File: src/rtl/alu_pipe.sv
// alu_pipe: two-stage pipelined ALU with valid/ready handshakes on both
// sides, a running accumulator and zero / signed-overflow / illegal-op flags.
// Optional feature: define ALU_MUL_EN to make opcode 12 an iterative
// shift-add multiply; without it opcode 12 is treated as illegal.
module alu_pipe #(
   parameter int WIDTH = 8,
   localparam int SHW = $clog2(WIDTH)
) (
   input  logic             clk,
   input  logic             rst,
   input  logic [WIDTH-1:0] A,
   input  logic [WIDTH-1:0] B,
   input  logic [3:0]       Sel,
   input  logic             in_valid,
   output logic             in_ready,
   output logic [WIDTH-1:0] Y,
   output logic             C,
   output logic             Z,
   output logic             V,
   output logic             err,
   output logic             out_valid,
   input  logic             out_ready
);

   localparam logic [3:0] OP_ADD  = 4'd0;
   localparam logic [3:0] OP_SUB  = 4'd1;
   localparam logic [3:0] OP_AND  = 4'd2;
   localparam logic [3:0] OP_OR   = 4'd3;
   localparam logic [3:0] OP_XOR  = 4'd4;
   localparam logic [3:0] OP_NOT  = 4'd5;
   localparam logic [3:0] OP_SHL  = 4'd6;
   localparam logic [3:0] OP_SHR  = 4'd7;
   localparam logic [3:0] OP_CMP  = 4'd8;
   localparam logic [3:0] OP_PASS = 4'd9;
   localparam logic [3:0] OP_ACC  = 4'd10;
   localparam logic [3:0] OP_CLR  = 4'd11;

   // Stage 1 holds the captured operands, stage 2 the registered result.
   logic             s1_valid_q, s1_valid_d;
   logic [WIDTH-1:0] a1_q, a1_d, b1_q, b1_d;
   logic [3:0]       sel1_q, sel1_d;
   logic             s2_valid_q, s2_valid_d;
   logic [WIDTH-1:0] y_q, y_d;
   logic             c_q, c_d, z_q, z_d, v_q, v_d, err_q, err_d;
   logic [WIDTH-1:0] acc_q, acc_d;

   logic             s1_adv, s2_adv, mul_busy;
   logic [WIDTH-1:0] res_y;
   logic             res_c, res_v, res_err;
   logic [WIDTH:0]   add_w, sub_w, acc_w, shl_w, shr_w;

`ifdef ALU_MUL_EN
   localparam logic [3:0] OP_MUL = 4'd12;
   localparam int CW = $clog2(WIDTH + 1);

   logic [CW-1:0]      mul_cnt_q, mul_cnt_d;
   logic [2*WIDTH-1:0] prod_q, prod_d;
   logic [2*WIDTH-1:0] mul_term;

   // A MUL sitting in stage 1 holds the pipe until all WIDTH partial products are summed.
   always_comb begin
      mul_busy = s1_valid_q && (sel1_q == OP_MUL) && (mul_cnt_q != CW'(WIDTH));
      mul_term = b1_q[mul_cnt_q[SHW-1:0]] ? ({{WIDTH{1'b0}}, a1_q} << mul_cnt_q) : '0;
      mul_cnt_d = mul_cnt_q;
      prod_d = prod_q;
      if (s1_adv) begin
         mul_cnt_d = '0;
      end else if (mul_busy) begin
         mul_cnt_d = mul_cnt_q + 1'b1;
         prod_d = ((mul_cnt_q == '0) ? '0 : prod_q) + mul_term;
      end
   end

   // Multiplier iteration state; a reset abandons any product in progress.
   always_ff @(posedge clk or negedge rst) begin
      if (!rst) begin
         mul_cnt_q <= '0;
         prod_q <= '0;
      end else begin
         mul_cnt_q <= mul_cnt_d;
         prod_q <= prod_d;
      end
   end
`else
   assign mul_busy = 1'b0;
`endif

   // Handshake: stage 2 drains when the consumer takes it, stage 1 moves when stage 2 has room.
   always_comb begin
      s2_adv = !s2_valid_q || out_ready;
      s1_adv = s1_valid_q && s2_adv && !mul_busy;
      in_ready = !s1_valid_q || s1_adv;
   end

   // Stage 2 datapath: compute result and flags from the stage-1 operands.
   always_comb begin
      add_w = {1'b0, a1_q} + {1'b0, b1_q};
      sub_w = {1'b0, a1_q} - {1'b0, b1_q};
      acc_w = {1'b0, acc_q} + {1'b0, a1_q};
      shl_w = {1'b0, a1_q} << b1_q[SHW-1:0];
      shr_w = {a1_q, 1'b0} >> b1_q[SHW-1:0];
      res_y = '0;
      res_c = 1'b0;
      res_v = 1'b0;
      res_err = 1'b0;
      acc_d = acc_q;
      case (sel1_q)
         OP_ADD: begin
            res_y = add_w[WIDTH-1:0];
            res_c = add_w[WIDTH];
            res_v = (a1_q[WIDTH-1] == b1_q[WIDTH-1]) && (add_w[WIDTH-1] != a1_q[WIDTH-1]);
         end
         OP_SUB: begin
            res_y = sub_w[WIDTH-1:0];
            res_c = sub_w[WIDTH];
            res_v = (a1_q[WIDTH-1] != b1_q[WIDTH-1]) && (sub_w[WIDTH-1] != a1_q[WIDTH-1]);
         end
         OP_AND:  res_y = a1_q & b1_q;
         OP_OR:   res_y = a1_q | b1_q;
         OP_XOR:  res_y = a1_q ^ b1_q;
         OP_NOT:  res_y = ~a1_q;
         OP_SHL: begin
            res_y = shl_w[WIDTH-1:0];
            res_c = shl_w[WIDTH];
         end
         OP_SHR: begin
            res_y = shr_w[WIDTH:1];
            res_c = shr_w[0];
         end
         OP_CMP:  res_y = {{(WIDTH-1){1'b0}}, (a1_q < b1_q)};
         OP_PASS: res_y = a1_q;
         OP_ACC: begin
            res_y = acc_w[WIDTH-1:0];
            res_c = acc_w[WIDTH];
            res_v = (acc_q[WIDTH-1] == a1_q[WIDTH-1]) && (acc_w[WIDTH-1] != acc_q[WIDTH-1]);
            if (s1_adv) acc_d = acc_w[WIDTH-1:0];
         end
         OP_CLR: begin
            res_y = '0;
            if (s1_adv) acc_d = '0;
         end
`ifdef ALU_MUL_EN
         OP_MUL: begin
            res_y = prod_q[WIDTH-1:0];
            res_c = |prod_q[2*WIDTH-1:WIDTH];
         end
`endif
         default: res_err = 1'b1;
      endcase
   end

   // Next-state for both stages; results are held while the consumer stalls.
   always_comb begin
      s1_valid_d = s1_valid_q;
      a1_d = a1_q;
      b1_d = b1_q;
      sel1_d = sel1_q;
      if (in_ready) begin
         s1_valid_d = in_valid;
         if (in_valid) begin
            a1_d = A;
            b1_d = B;
            sel1_d = Sel;
         end
      end
      s2_valid_d = s2_valid_q;
      y_d = y_q;
      c_d = c_q;
      z_d = z_q;
      v_d = v_q;
      err_d = err_q;
      if (s1_adv) begin
         s2_valid_d = 1'b1;
         y_d = res_y;
         c_d = res_c;
         z_d = (res_y == '0);
         v_d = res_v;
         err_d = res_err;
      end else if (s2_adv) begin
         s2_valid_d = 1'b0;
      end
   end

   // Pipeline and accumulator registers; reset drops every in-flight op.
   always_ff @(posedge clk or negedge rst) begin
      if (!rst) begin
         s1_valid_q <= 1'b0;
         a1_q <= '0;
         b1_q <= '0;
         sel1_q <= '0;
         s2_valid_q <= 1'b0;
         y_q <= '0;
         c_q <= 1'b0;
         z_q <= 1'b0;
         v_q <= 1'b0;
         err_q <= 1'b0;
         acc_q <= '0;
      end else begin
         s1_valid_q <= s1_valid_d;
         a1_q <= a1_d;
         b1_q <= b1_d;
         sel1_q <= sel1_d;
         s2_valid_q <= s2_valid_d;
         y_q <= y_d;
         c_q <= c_d;
         z_q <= z_d;
         v_q <= v_d;
         err_q <= err_d;
         acc_q <= acc_d;
      end
   end

   assign Y = y_q;
   assign C = c_q;
   assign Z = z_q;
   assign V = v_q;
   assign err = err_q;
   assign out_valid = s2_valid_q;

endmodule

File: config.mk
export PLATFORM = asap7
export DESIGN_NAME = alu_pipe
export DESIGN_NICKNAME = d
export VERILOG_FILES = /design/src/rtl/alu_pipe.sv
export SDC_FILE = /design/constraint.sdc
export NUM_CORES = 1
export LEC_CHECK = 0
export BUFFER_PORTS_ARGS = -buffer_cell BUFx4_ASAP7_75t_R
export CAP_MARGIN = 20
export CORE_ASPECT_RATIO = 0.9
export CORE_MARGIN = 2.5
export CORE_UTILIZATION = 31
export CORNER = WC
export CTS_CLUSTER_DIAMETER = 5
export DETAILED_ROUTE_END_ITERATION = 10
export PLACE_DENSITY = 0.54
export SYNTH_ARGS = -nofsm -noshare
export SYNTH_HDL_FRONTEND = slang
export SYNTH_SLANG_ARGS = --single-unit
File: constraint.sdc
# times in ps, capacitances in fF
create_clock -name clk -period 935 [get_ports clk]
set_input_delay 140.25 -clock clk [delete_from_list [all_inputs] [get_ports clk]]
set_output_delay 140.25 -clock clk [all_outputs]
set_load 1 [all_outputs]
# Word-level counts from Yosys, hierarchy flattened
# Index checks and enable logic that the tools add are counted.
[op_classes] n_mux=9 magnitude_cmp=1 reduce_logical=15 n_eq_ne=19 n_shift=2 bitwise_logic=4 add_sub_neg=3
[op_table] operator="$pmux W8 S11" count=1
[op_table] operator="$add A8 B8 Y9" count=2
[op_table] operator="$eq A4 B3 Y1 const B" count=4
[op_table] operator="$eq A4 B4 Y1 const B" count=4
[op_table] operator="$mux W8" count=2
[op_table] operator="$pmux W8 S2" count=1
[op_table] operator="$reduce_or A12 Y1" count=1
[op_table] operator="$shl A8 B3 Y9" count=1
[op_table] operator="$shr A9 B3 Y9" count=1
[op_table] operator="$sub A8 B8 Y9" count=1
[op_table] operator="$and A8 B8 Y8" count=1
[op_table] operator="$eq A4 B2 Y1 const B" count=2
[op_table] operator="$logic_not A8 Y1" count=1
[op_table] operator="$lt A8 B8 Y1" count=1
[op_table] operator="$not A8 Y8" count=1
[op_table] operator="$or A8 B8 Y8" count=1
[op_table] operator="$xor A8 B8 Y8" count=1
[op_table] operator="$pmux W1 S5" count=1
[op_table] operator="$eq A4 B1 Y1 const B" count=1
[op_table] operator="$logic_and A1 B1 Y1" count=4
[op_table] operator="$logic_not A4 Y1" count=1
[op_table] operator="$ne A1 B1 Y1" count=4
[op_table] operator="$ne A2 B2 Y1 const B" count=2
[op_table] operator="$reduce_bool A2 Y1" count=2
[op_table] operator="other kinds (7)" count=12
[totals] wordCells=64 output_inout_bits=14 reg_bits=42 input_bits=24

# Longest topological paths before layout
# Gate-level depths: netlist of the first run.
[depth] ltp_word=5 ltp_mapped=14 depth_no_buf=12

# Worst setup path after synthesis of the first run
# No wires, ideal clock.
[synth_timing] kind="register to register" startpoint="register b1_q[1]" endpoint="register z_q (netlist: Z)" path_stages_with_launch=15 required_time_ps=902.0 n_path_buf=2 setup_time_ps=33.0 path_slack_ps=187.6 synth_period_minus_slack_ps=747.4 arrival_ps=714.4 path_cell_list="DFFASRHQNx1 INVx1 BUFx2 FAx1 INVx1 FAx1 MAJx2 MAJx2 MAJx2 MAJx2 XOR2x2 OAI21x1 AOI221x1 AO32x1 BUFx3"
[synth_via] elab_chain_cells=3 elab_cells_between_ends=10 classes_between="add/sub (2); order compare (1); shift (2); mux (1); bitwise (3); reduce/logical (1)"
[synth_rtl] element="start, declared" line_no="40" source="logic [WIDTH-1:0] a1_q, a1_d, b1_q, b1_d;"
[synth_rtl] element="start signal, assigned" line_no="189" source="b1_q <= '0;"
[synth_rtl] element="start signal, assigned" line_no="201" source="b1_q <= b1_d;"
[synth_rtl] element="$sub A8 B8 Y9 (tied with other cells)" line_no="98" source="sub_w = {1'b0, a1_q} - {1'b0, b1_q};"
[synth_rtl] element="$pmux W8 S11 *" line_no="107" source="case (sel1_q)"
[synth_rtl] element="$logic_not A8 Y1 *" line_no="176" source="z_d = (res_y == '0);"
[synth_rtl] element="end signal, assigned" line_no="206" source="z_q <= z_d;"
[synth_rtl] element="end, declared" line_no="44" source="logic c_q, c_d, z_q, z_d, v_q, v_d, err_q, err_d;"
# Mark *: on every way between the ends. The rest lies on a longest branch, timed or not.
# A chain may end at the register's enable or synchronous reset.

# Final worst setup path of the first run
[layout_timing] startpoint="register b1_q[0]" endpoint="register z_q (netlist: Z)"
# The elaborated chain is that of the path after synthesis.

==> out/metrics.csv, run 1 <==
metric;value;unit
cts_tree;done;
first_global_vias;4643;
critPathLaunch;b1_q[0]$_DFFE_PN0P_;
p_leak;670.5;nW
maxCapViolCount;0;
avgViaCountPerCell;7.852;
htreeDepth;2;
drtAntennaViolNets;0;
clk_latency;86;ps
crit_fanout;19;
crit_buf_inv;2;
post-cts-setup-buffers;0;
rows;49;
clkSlewWorstSetupHoldPaths;41;ps
drc_errors;0;
cts_resized;0;
synth.distinct_cells;40;
grt_max_degree;43;
synth_top_area_share;24.89;%
initial_utilization;32.09;%
grt.overflow.total;0;
wl_m4;210;um
critical_path_arrival;812;ps
tightest_slew;214.6;ps
dp_hpwl;1279;um
grt_pass1_wl;2610;um
startpoint_type;flip-flop;
status;finished clean;
ios;38;
holdCritStartpoint;out_ready;
hold_path_depth;2;
drt_iter0_drc;180;
synth_top_cells_by_area;DFFASRHQNx1 (25%), OA211x2 (6.7%), AO21x1 (6.6%);
numCtsBuffers;5;
period_share;80.39;%
irDropWorstVdd;0.7701;mV
vias;5261;
synthArstFlopShare;100.0;%
rr_worst_depth;11;
dr_wl_m3;788;um
postSynthAreaPerCell;0.1225;um^2
path_depth;11;
synth-main-ff-cell;DFFASRHQNx1;
clock_sinks;42;
nets;599;
area_delta_synth_final;9.939;%
rsz0062_at_grt;no;
reg2reg_from;b1_q[0]$_DFFE_PN0P_;
syn_area;63.96;um^2
hold_viol;0;
cts_max_path_buffers;2;
fin_skew;5.850;ps
hold_class;in -> reg;
finalSetupViolCount;0;
wl_m2;665;um
fp.dieH;18.63;um
dieArea;375.2;um^2
cts_hold_buf;0;
ys_top_cells_by_count;AO21x1 (48), BUFx2 (48), DFFASRHQNx1 (42);
tns;0;ps
timing.fmax;1.330;GHz
power_density;3431;nW/um^2
post-place-ws;193.0;ps
setup_ws;183.4;ps
required;996;ps
nFillCells;1002;
io_buffers;37;
maxSlewViolCount;0;
path_class;reg -> reg;
total_power;0.2413;mW
yosys_warnings;1;
root_buffer;BUFx4;
fin_hold_ws;69.30;ps
yosys.area.top_type;DFFASRHQNx1;
crit_chain;INVx1 -> NAND2x1 -> FAx1 -> INVx1 -> MAJx2 -> AO221x1 -> OA211x2 -> XNOR2x2 -> OA211x2 -> AND5x1 -> AO32x1;
synth.yosys.seq_area_share;24.89;%
maxSlewHeadroom;32.94;%
drive_gt1_share;38.64;%
cpLargestDelayFamily;compound AO/OA/AOI/OAI gates;
routed.top_layer;M5;
n_antenna_cell;0;
die_w;20.14;um
drt-pass1-iter-count;4;
slowest_delay;147;ps
slowest_stage;DFFASRHQNx1;
ys_seq_elements;42;
grt.total_usage;5.390;%
end_kind;flip-flop;
syn_inst;522;
routed_wl;1720;um
core_region_area;199.3;um^2
layout_min_cycle_time;751.6;ps
gp_congestion;0.6062;
wl_per_cell;2.567;um
[state kept, by name (all words and copies together) (netlist names)]
| name | count |
|---|---|
| C | 1 |
| V | 1 |
| Y | 8 |
| Z | 1 |
| a1_q | 8 |
| acc_q | 8 |
| b1_q | 8 |
| err | 1 |
| out_valid | 1 |
| s1_valid_q | 1 |
| sel1_q | 4 |
[power breakdown]
part	total [mW]	switching [mW]	internal, mW
logic	0.149	0.0673	0.0807
registers	0.0684	0.0176	0.0507
clock network	0.0244	0.0152	0.00919
[per-layer routing]
layer	vias to the layer above	track usage (%)
M1	1912	-
M2	2906	12.65
M5	0	1.258
M6	0	0
M7	-	0
M4	48	2.044
M3	395	10.25
[layout make-up]
type	count	area, um^2	share of cell area, %
clock buffers	6	0.5832	0.8294
clock inverters	2	0.1604	0.2281
inverters	42	1.881	2.675
multi-input cells	384	42.06	59.82
flip-flops and latches	42	15.92	22.64
well taps	98	2.858	4.064
tie cells	42	1.837	2.612
repair buffers	54	5.016	7.132
[metrics by stage]
| step | utilization (%) | instances | cell area [um^2] |
|---|---|---|---|
| 6_report | 35.28 | 670 | 70.32 |
| 5_1_grt | 35.28 | 670 | 70.32 |
| 4_1_cts | 35.28 | 670 | 70.32 |
| 3_5_place_dp | 34.91 | 662 | 69.58 |
| 3_3_place_gp | 34.91 | 662 | 69.58 |
| 2_1_floorplan | - | 563 | 65.76 |
[cell families (layout without fill, tap and decap cells)]
family / after synthesis / count (layout) / share of synthesized area [%]
flops: 42 / 42 / 24.89
xor+xnor: 29 / 29 / 7.294
compound gates: 167 / 167 / 29.70
simple gates: 166 / 166 / 23.80
fa+ha+maj: 22 / 22 / 4.969
buf+inv: 95 / 104 / 9.277
other cells: 1 / 42 / 0.06838
[path summary, 6_finish.rpt]
check,endpoint,slack [ps]
max,Z$_DFFE_PN0P_,183
max in group asynchronous,a1_q[7]$_DFFE_PN0P_,812
min,out_valid$_DFFE_PN0P_,69
min reg2reg,C$_DFFE_PN0P_,82
min in group asynchronous,acc_q[5]$_DFFE_PN0P_,80
max reg2reg,Z$_DFFE_PN0P_,183
[layout by cell type (no fill, tap or decap), drive strengths merged, types with 7 or more instances in the layout]
master	count
DFFASRHQN	42
TIEHI	42
AND4	14
OR3	20
NOR2	30
BUF	60
OR2	21
AO21	48
AND3	12
XNOR2	20
NAND2	32
INV	44
OA22	7
AOI21	8
OA211	37
OA21	26
AND2	15
OR4	13
AO221	7
MAJ	18
XOR2	9
No activity file was read; power rests on OpenSTA's default activity.
==> run 2: changes to the inputs <==
- clock period: 935 -> 762 ps (I/O delays scaled with it)
==> run 2 against run 1 <==
  * Total power rose by 23%
  * Critical path type unchanged
  * Critical path depth rose by 1
  * Routed wire length fell by 0.70%
  * Largest cell class unchanged
==> out/metrics.csv, run 2 (synthesis gave the netlist of run 1 again) <==
metric;value;unit
tightest_slew;207.5;ps
ios;38;
crit_top_cell;MAJx2;
irDropWorstVdd;0.9155;mV
holdCritStartpoint;out_ready;
cpLargestDelayFamily;adder cells;
drive_gt1_share;39.38;%
layout_min_cycle_time;646.2;ps
nets;606;
path_class;reg -> reg;
required;818;ps
gp_congestion;0.6225;
fin_skew;5.446;ps
finalSetupViolCount;0;
clkSlewWorstSetupHoldPaths;40;ps
dieArea;375.2;um^2
grt.total_usage;5.349;%
ff2ff_setup_slack;116;ps
initial_utilization;32.09;%
avgViaCountPerCell;7.742;
startpoint_type;flip-flop;
hold_viol;0;
fin_cells;677;
hold_class;in -> reg;
hold_path_depth;2;
layout_commonest_cell;AO21x1;
slowest_delay;119;ps
finalInstanceArea;70.83;um^2
period_share;84.81;%
end_kind;flip-flop;
die_w;20.14;um
drt-pass1-iter-count;4;
grt_max_degree;43;
clk_latency;86;ps
cts_hold_buf;0;
placed_cell_area;70.09;um^2
htreeDepth;2;
cts_resized;0;
rsz0062_at_grt;no;
status;finished clean;
routed_wl;1708;um
first_global_vias;4674;
io_buffers;37;
crit_fanout;4;
crit_chain;NOR2x1 -> FAx1 -> INVx1 -> FAx1 -> MAJx2 -> MAJx2 -> MAJx2 -> MAJx2 -> OR2x2 -> AO21x1 -> OA211x2 -> AOI22x1;
cts_max_path_buffers;2;
grt_pass1_wl;2580;um
wl_per_cell;2.523;um
cts_tree;done;
maxCapViolCount;0;
rows;49;
rr_worst_depth;12;
clock_sinks;42;
fp.dieH;18.63;um
p_leak;677.6;nW
n_antenna_cell;0;
drc_errors;0;
drtAntennaViolNets;0;
crit_buf_inv;1;
core_region_area;199.3;um^2
tns;0;ps
r2r_end;V$_DFFE_PN0P_;
slowest_stage;DFFASRHQNx1;
area_delta_synth_final;10.74;%
post-place-cells;669;
drt_iter0_drc;134;
post-cts-setup-buffers;0;
vias;5241;
hold_end;out_valid$_DFFE_PN0P_;
root_buffer;BUFx4;
total_power;0.2975;mW
maxSlewViolCount;0;
maxSlewHeadroom;35.15;%
grt.overflow.total;0;
critical_path_arrival;702;ps
layout_common_cells;AO21x1 (48), DFFASRHQNx1 (42), TIEHIx1 (42), BUFx4 (42), INVx1 (40);
power_density;4201;nW/um^2
numCtsBuffers;5;
dp_hpwl;1281;um
reg2reg_from;a1_q[0]$_DFFE_PN0P_;
timing.fmax;1.547;GHz
## run 2: changes by cell type in the layout (fill, tap and decap cells not counted)
cell,change
BUFx2,+7
## run 2: report_power, final
part | internal (mW) | switching [mW]
sequential | 0.0622 | 0.0217
combinational | 0.0999 | 0.0829
clock | 0.0113 | 0.0188
## run 2: worst max-delay path by stage
stage,from,to,slack (ps),cells after the start
after global placement,a1_q[0]$_DFFE_PN0P_,V$_DFFE_PN0P_,121,12
after floorplan,b1_q[1]$_DFFE_PN0P_,Z$_DFFE_PN0P_,15,14
after CTS,a1_q[0]$_DFFE_PN0P_,V$_DFFE_PN0P_,115,12
after global routing,a1_q[0]$_DFFE_PN0P_,V$_DFFE_PN0P_,93,12
after detailed placement,a1_q[0]$_DFFE_PN0P_,V$_DFFE_PN0P_,118,12
final,a1_q[0]$_DFFE_PN0P_,V$_DFFE_PN0P_,116,12
## run 2: cell type report
class / count / area, um^2
fill: 998 / 128.5
multi-input combinational: 384 / 42.06
sequential: 42 / 15.92
timing repair buffer: 61 / 5.526
tap: 98 / 2.858
inverter: 42 / 1.881
tie: 42 / 1.837
clock buffer: 6 / 0.5832
clock inverter: 2 / 0.1604
## run 2: metrics by stage
stage               util [%]  hold WS (ps)  setup slack [ps]
floorplan                  -         79.07             14.64
global placement       35.16         82.32             121.1
detailed placement     35.16         83.71             117.9
CTS                    35.54         43.16             115.1
global route           35.54         40.02             93.00
finish                 35.54         45.29             115.8
## run 2: metal layers
metal	wire, um	track usage [%]	up-vias
M4	225	2.373	27
M3	780	9.966	366
M7	0	0	-
M5	42	1.066	0
M6	0	0	0
M2	659	12.64	2921
M1	-	-	1927
==> run 3: changes to the inputs <==
- PLACE_DENSITY: 0.54 -> 0.55
- clock period: 762 -> 540 ps (I/O delays scaled with it)
==> run 3 against run 2 <==
  * The flow now finishes with violations (setup timing)
  * Clock skew is 1.1 ps higher
  * Core utilization is 4.1 points higher
  * Design area is 12% higher
  * Sequential power is 25% higher
  * Combinational power is 74% higher
  * Register-to-register slack worse by 180 ps
  * Worst hold slack worse by 37 ps
  * Die area stayed put
  * Clock power is 44% higher
  * Cell count is 13% higher
  * Routed wire length is 5.6% higher
  * Via count is 7.9% higher
==> out/metrics.csv, run 3 (synthesis gave the netlist of run 1 again) <==
metric;value;unit
period_share;111.8;%
n_antenna_cell;0;
post-place-cells;749;
p_leak;818.0;nW
drive_gt1_share;48.13;%
fin_skew;6.581;ps
post-place-ws;-65.49;ps
layout_commonest_cell;BUFx2;
critPathLaunch;a1_q[0]$_DFFE_PN0P_;
clock_sinks;42;
nets;694;
vias;5655;
cts_max_path_buffers;2;
die_w;20.14;um
reg2reg_from;a1_q[0]$_DFFE_PN0P_;
multi_input_area;42.18;um^2
startpoint_type;flip-flop;
placed_cell_area;77.38;um^2
drt-pass1-iter-count;4;
finalSetupViolCount;10;
dieArea;375.2;um^2
rr_worst_depth;12;
clkSlewWorstSetupHoldPaths;44;ps
htreeDepth;2;
layout_min_cycle_time;603.5;ps
slowest_stage;DFFASRHQNx1;
end_kind;flip-flop;
rows;49;
crit_chain;NOR2x1 -> FAx1 -> INVx1 -> FAx1 -> MAJx2 -> MAJx2 -> MAJx2 -> MAJx2 -> OR2x2 -> AO21x1 -> OA211x2 -> AOI22x1;
crit_top_cell;MAJx2;
area_delta_synth_final;23.59;%
finalInstanceArea;79.05;um^2
path_class;reg -> reg;
regArea;15.92;um^2
maxSlewHeadroom;48.51;%
setup_ws;-63.52;ps
core_region_area;199.3;um^2
drt_iter0_drc;187;
required;595;ps
hold_viol;0;
hold_class;in -> reg;
violations;setup timing;
layout_common_cells;BUFx2 (72), AO21x1 (48), DFFASRHQNx1 (42), TIEHIx1 (42), BUFx4 (42);
clk_latency;87;ps
cts_tree;done;
grt_pass1_wl;2743;um
critical_path_arrival;659;ps
slowest_delay;105;ps
irDropWorstVdd;1.655;mV
tightest_slew;164.8;ps
avgViaCountPerCell;7.392;
drtAntennaViolNets;0;
status;complete, but fails checks;
nFillCells;991;
first_global_vias;4983;
r2r_end;V$_DFFE_PN0P_;
crit_end;V$_DFFE_PN0P_;
rsz0062_at_grt;yes;
wl_per_cell;2.358;um
maxSlewViolCount;0;
gp_congestion;0.6179;
grt.total_usage;5.673;%
dp_hpwl;1422;um
fin_cells;765;
numCtsBuffers;5;
timing.fmax;1.657;GHz
crit_fanout;4;
maxCapViolCount;0;
io_buffers;37;
fin_hold_ws;8.323;ps
ff2ff_setup_slack;-64;ps
fp.dieH;18.63;um
root_buffer;BUFx4;
drc_errors;0;
initial_utilization;32.09;%
grt.overflow.total;0;
grt_max_degree;43;
routed_wl;1804;um
ios;38;
power_density;5919;nW/um^2
## run 3: worst min-delay path by stage
| stage | startpoint | end | slack [ps] | cells past startpoint |
|---|---|---|---|---|
| finish | out_ready | out_valid$_DFFE_PN0P_ | 8 | 2 |
| global route | out_ready | out_valid$_DFFE_PN0P_ | 3 | 2 |
| CTS | out_ready | out_valid$_DFFE_PN0P_ | 6 | 2 |
| detailed placement | err$_DFFE_PN0P_ | err$_DFFE_PN0P_ | 84 | 1 |
| global placement | err$_DFFE_PN0P_ | err$_DFFE_PN0P_ | 82 | 1 |
| floorplan | rst | C$_DFFE_PN0P_ | 53 | 0 |
## run 3: cell type report
type,instances,share of cell area (%)
timing repair buffer,149,17.13
clock inverter,3,0.3135
clock buffer,5,0.6455
tie,42,2.324
multi-input combinational,384,53.36
tap,98,3.615
inverter,42,2.471
sequential,42,20.14
## run 3: worst max-delay path, delay by kind of cell (launching register included)
family,cells,cell delay (ps)
fa+ha+maj,6,257
compound gates,3,107
flops,1,105
simple gates,2,74
buf+inv,1,28
## run 3: routing by layer
metal | vias up | global-route usage (%) | wire [um]
M5 | 0 | 1.215 | 43
M1 | 2104 | - | -
M4 | 36 | 2.352 | 212
M7 | - | 0 | 0
M2 | 3153 | 13.27 | 701
M3 | 362 | 10.75 | 846
M6 | 0 | 0 | 0
## run 3: stage by stage
step	setup TNS, ps	power, mW	util, %
after floorplan	-669.9	0.3424	-
after global placement	-368.1	0.4188	38.82
after detailed placement	-387.9	0.4206	38.82
after CTS	-362.8	0.4670	39.51
after global routing	-531.0	0.4876	39.66
final	-351.6	0.4680	39.66
## run 3: what timing repair did
| item | in CTS | in global routing |
|---|---|---|
| setup buffers | 6 | 2 |
| hold buffers | 0 | 0 |
| cloned | 0 | 0 |
| pin swaps | 14 | 6 |
| hold endpoints to repair | 0 | 0 |
| setup endpoints to repair | 11 | 11 |
| gates resized for setup | 8 | 7 |
## run 3: report_power, final
part	total, mW	leakage (nW)	internal (mW)	switching [mW]
Clock	0.0432	12.1	0.0154	0.0278
Sequential	0.105	99.7	0.0876	0.0177
Combinational	0.319	706	0.177	0.142
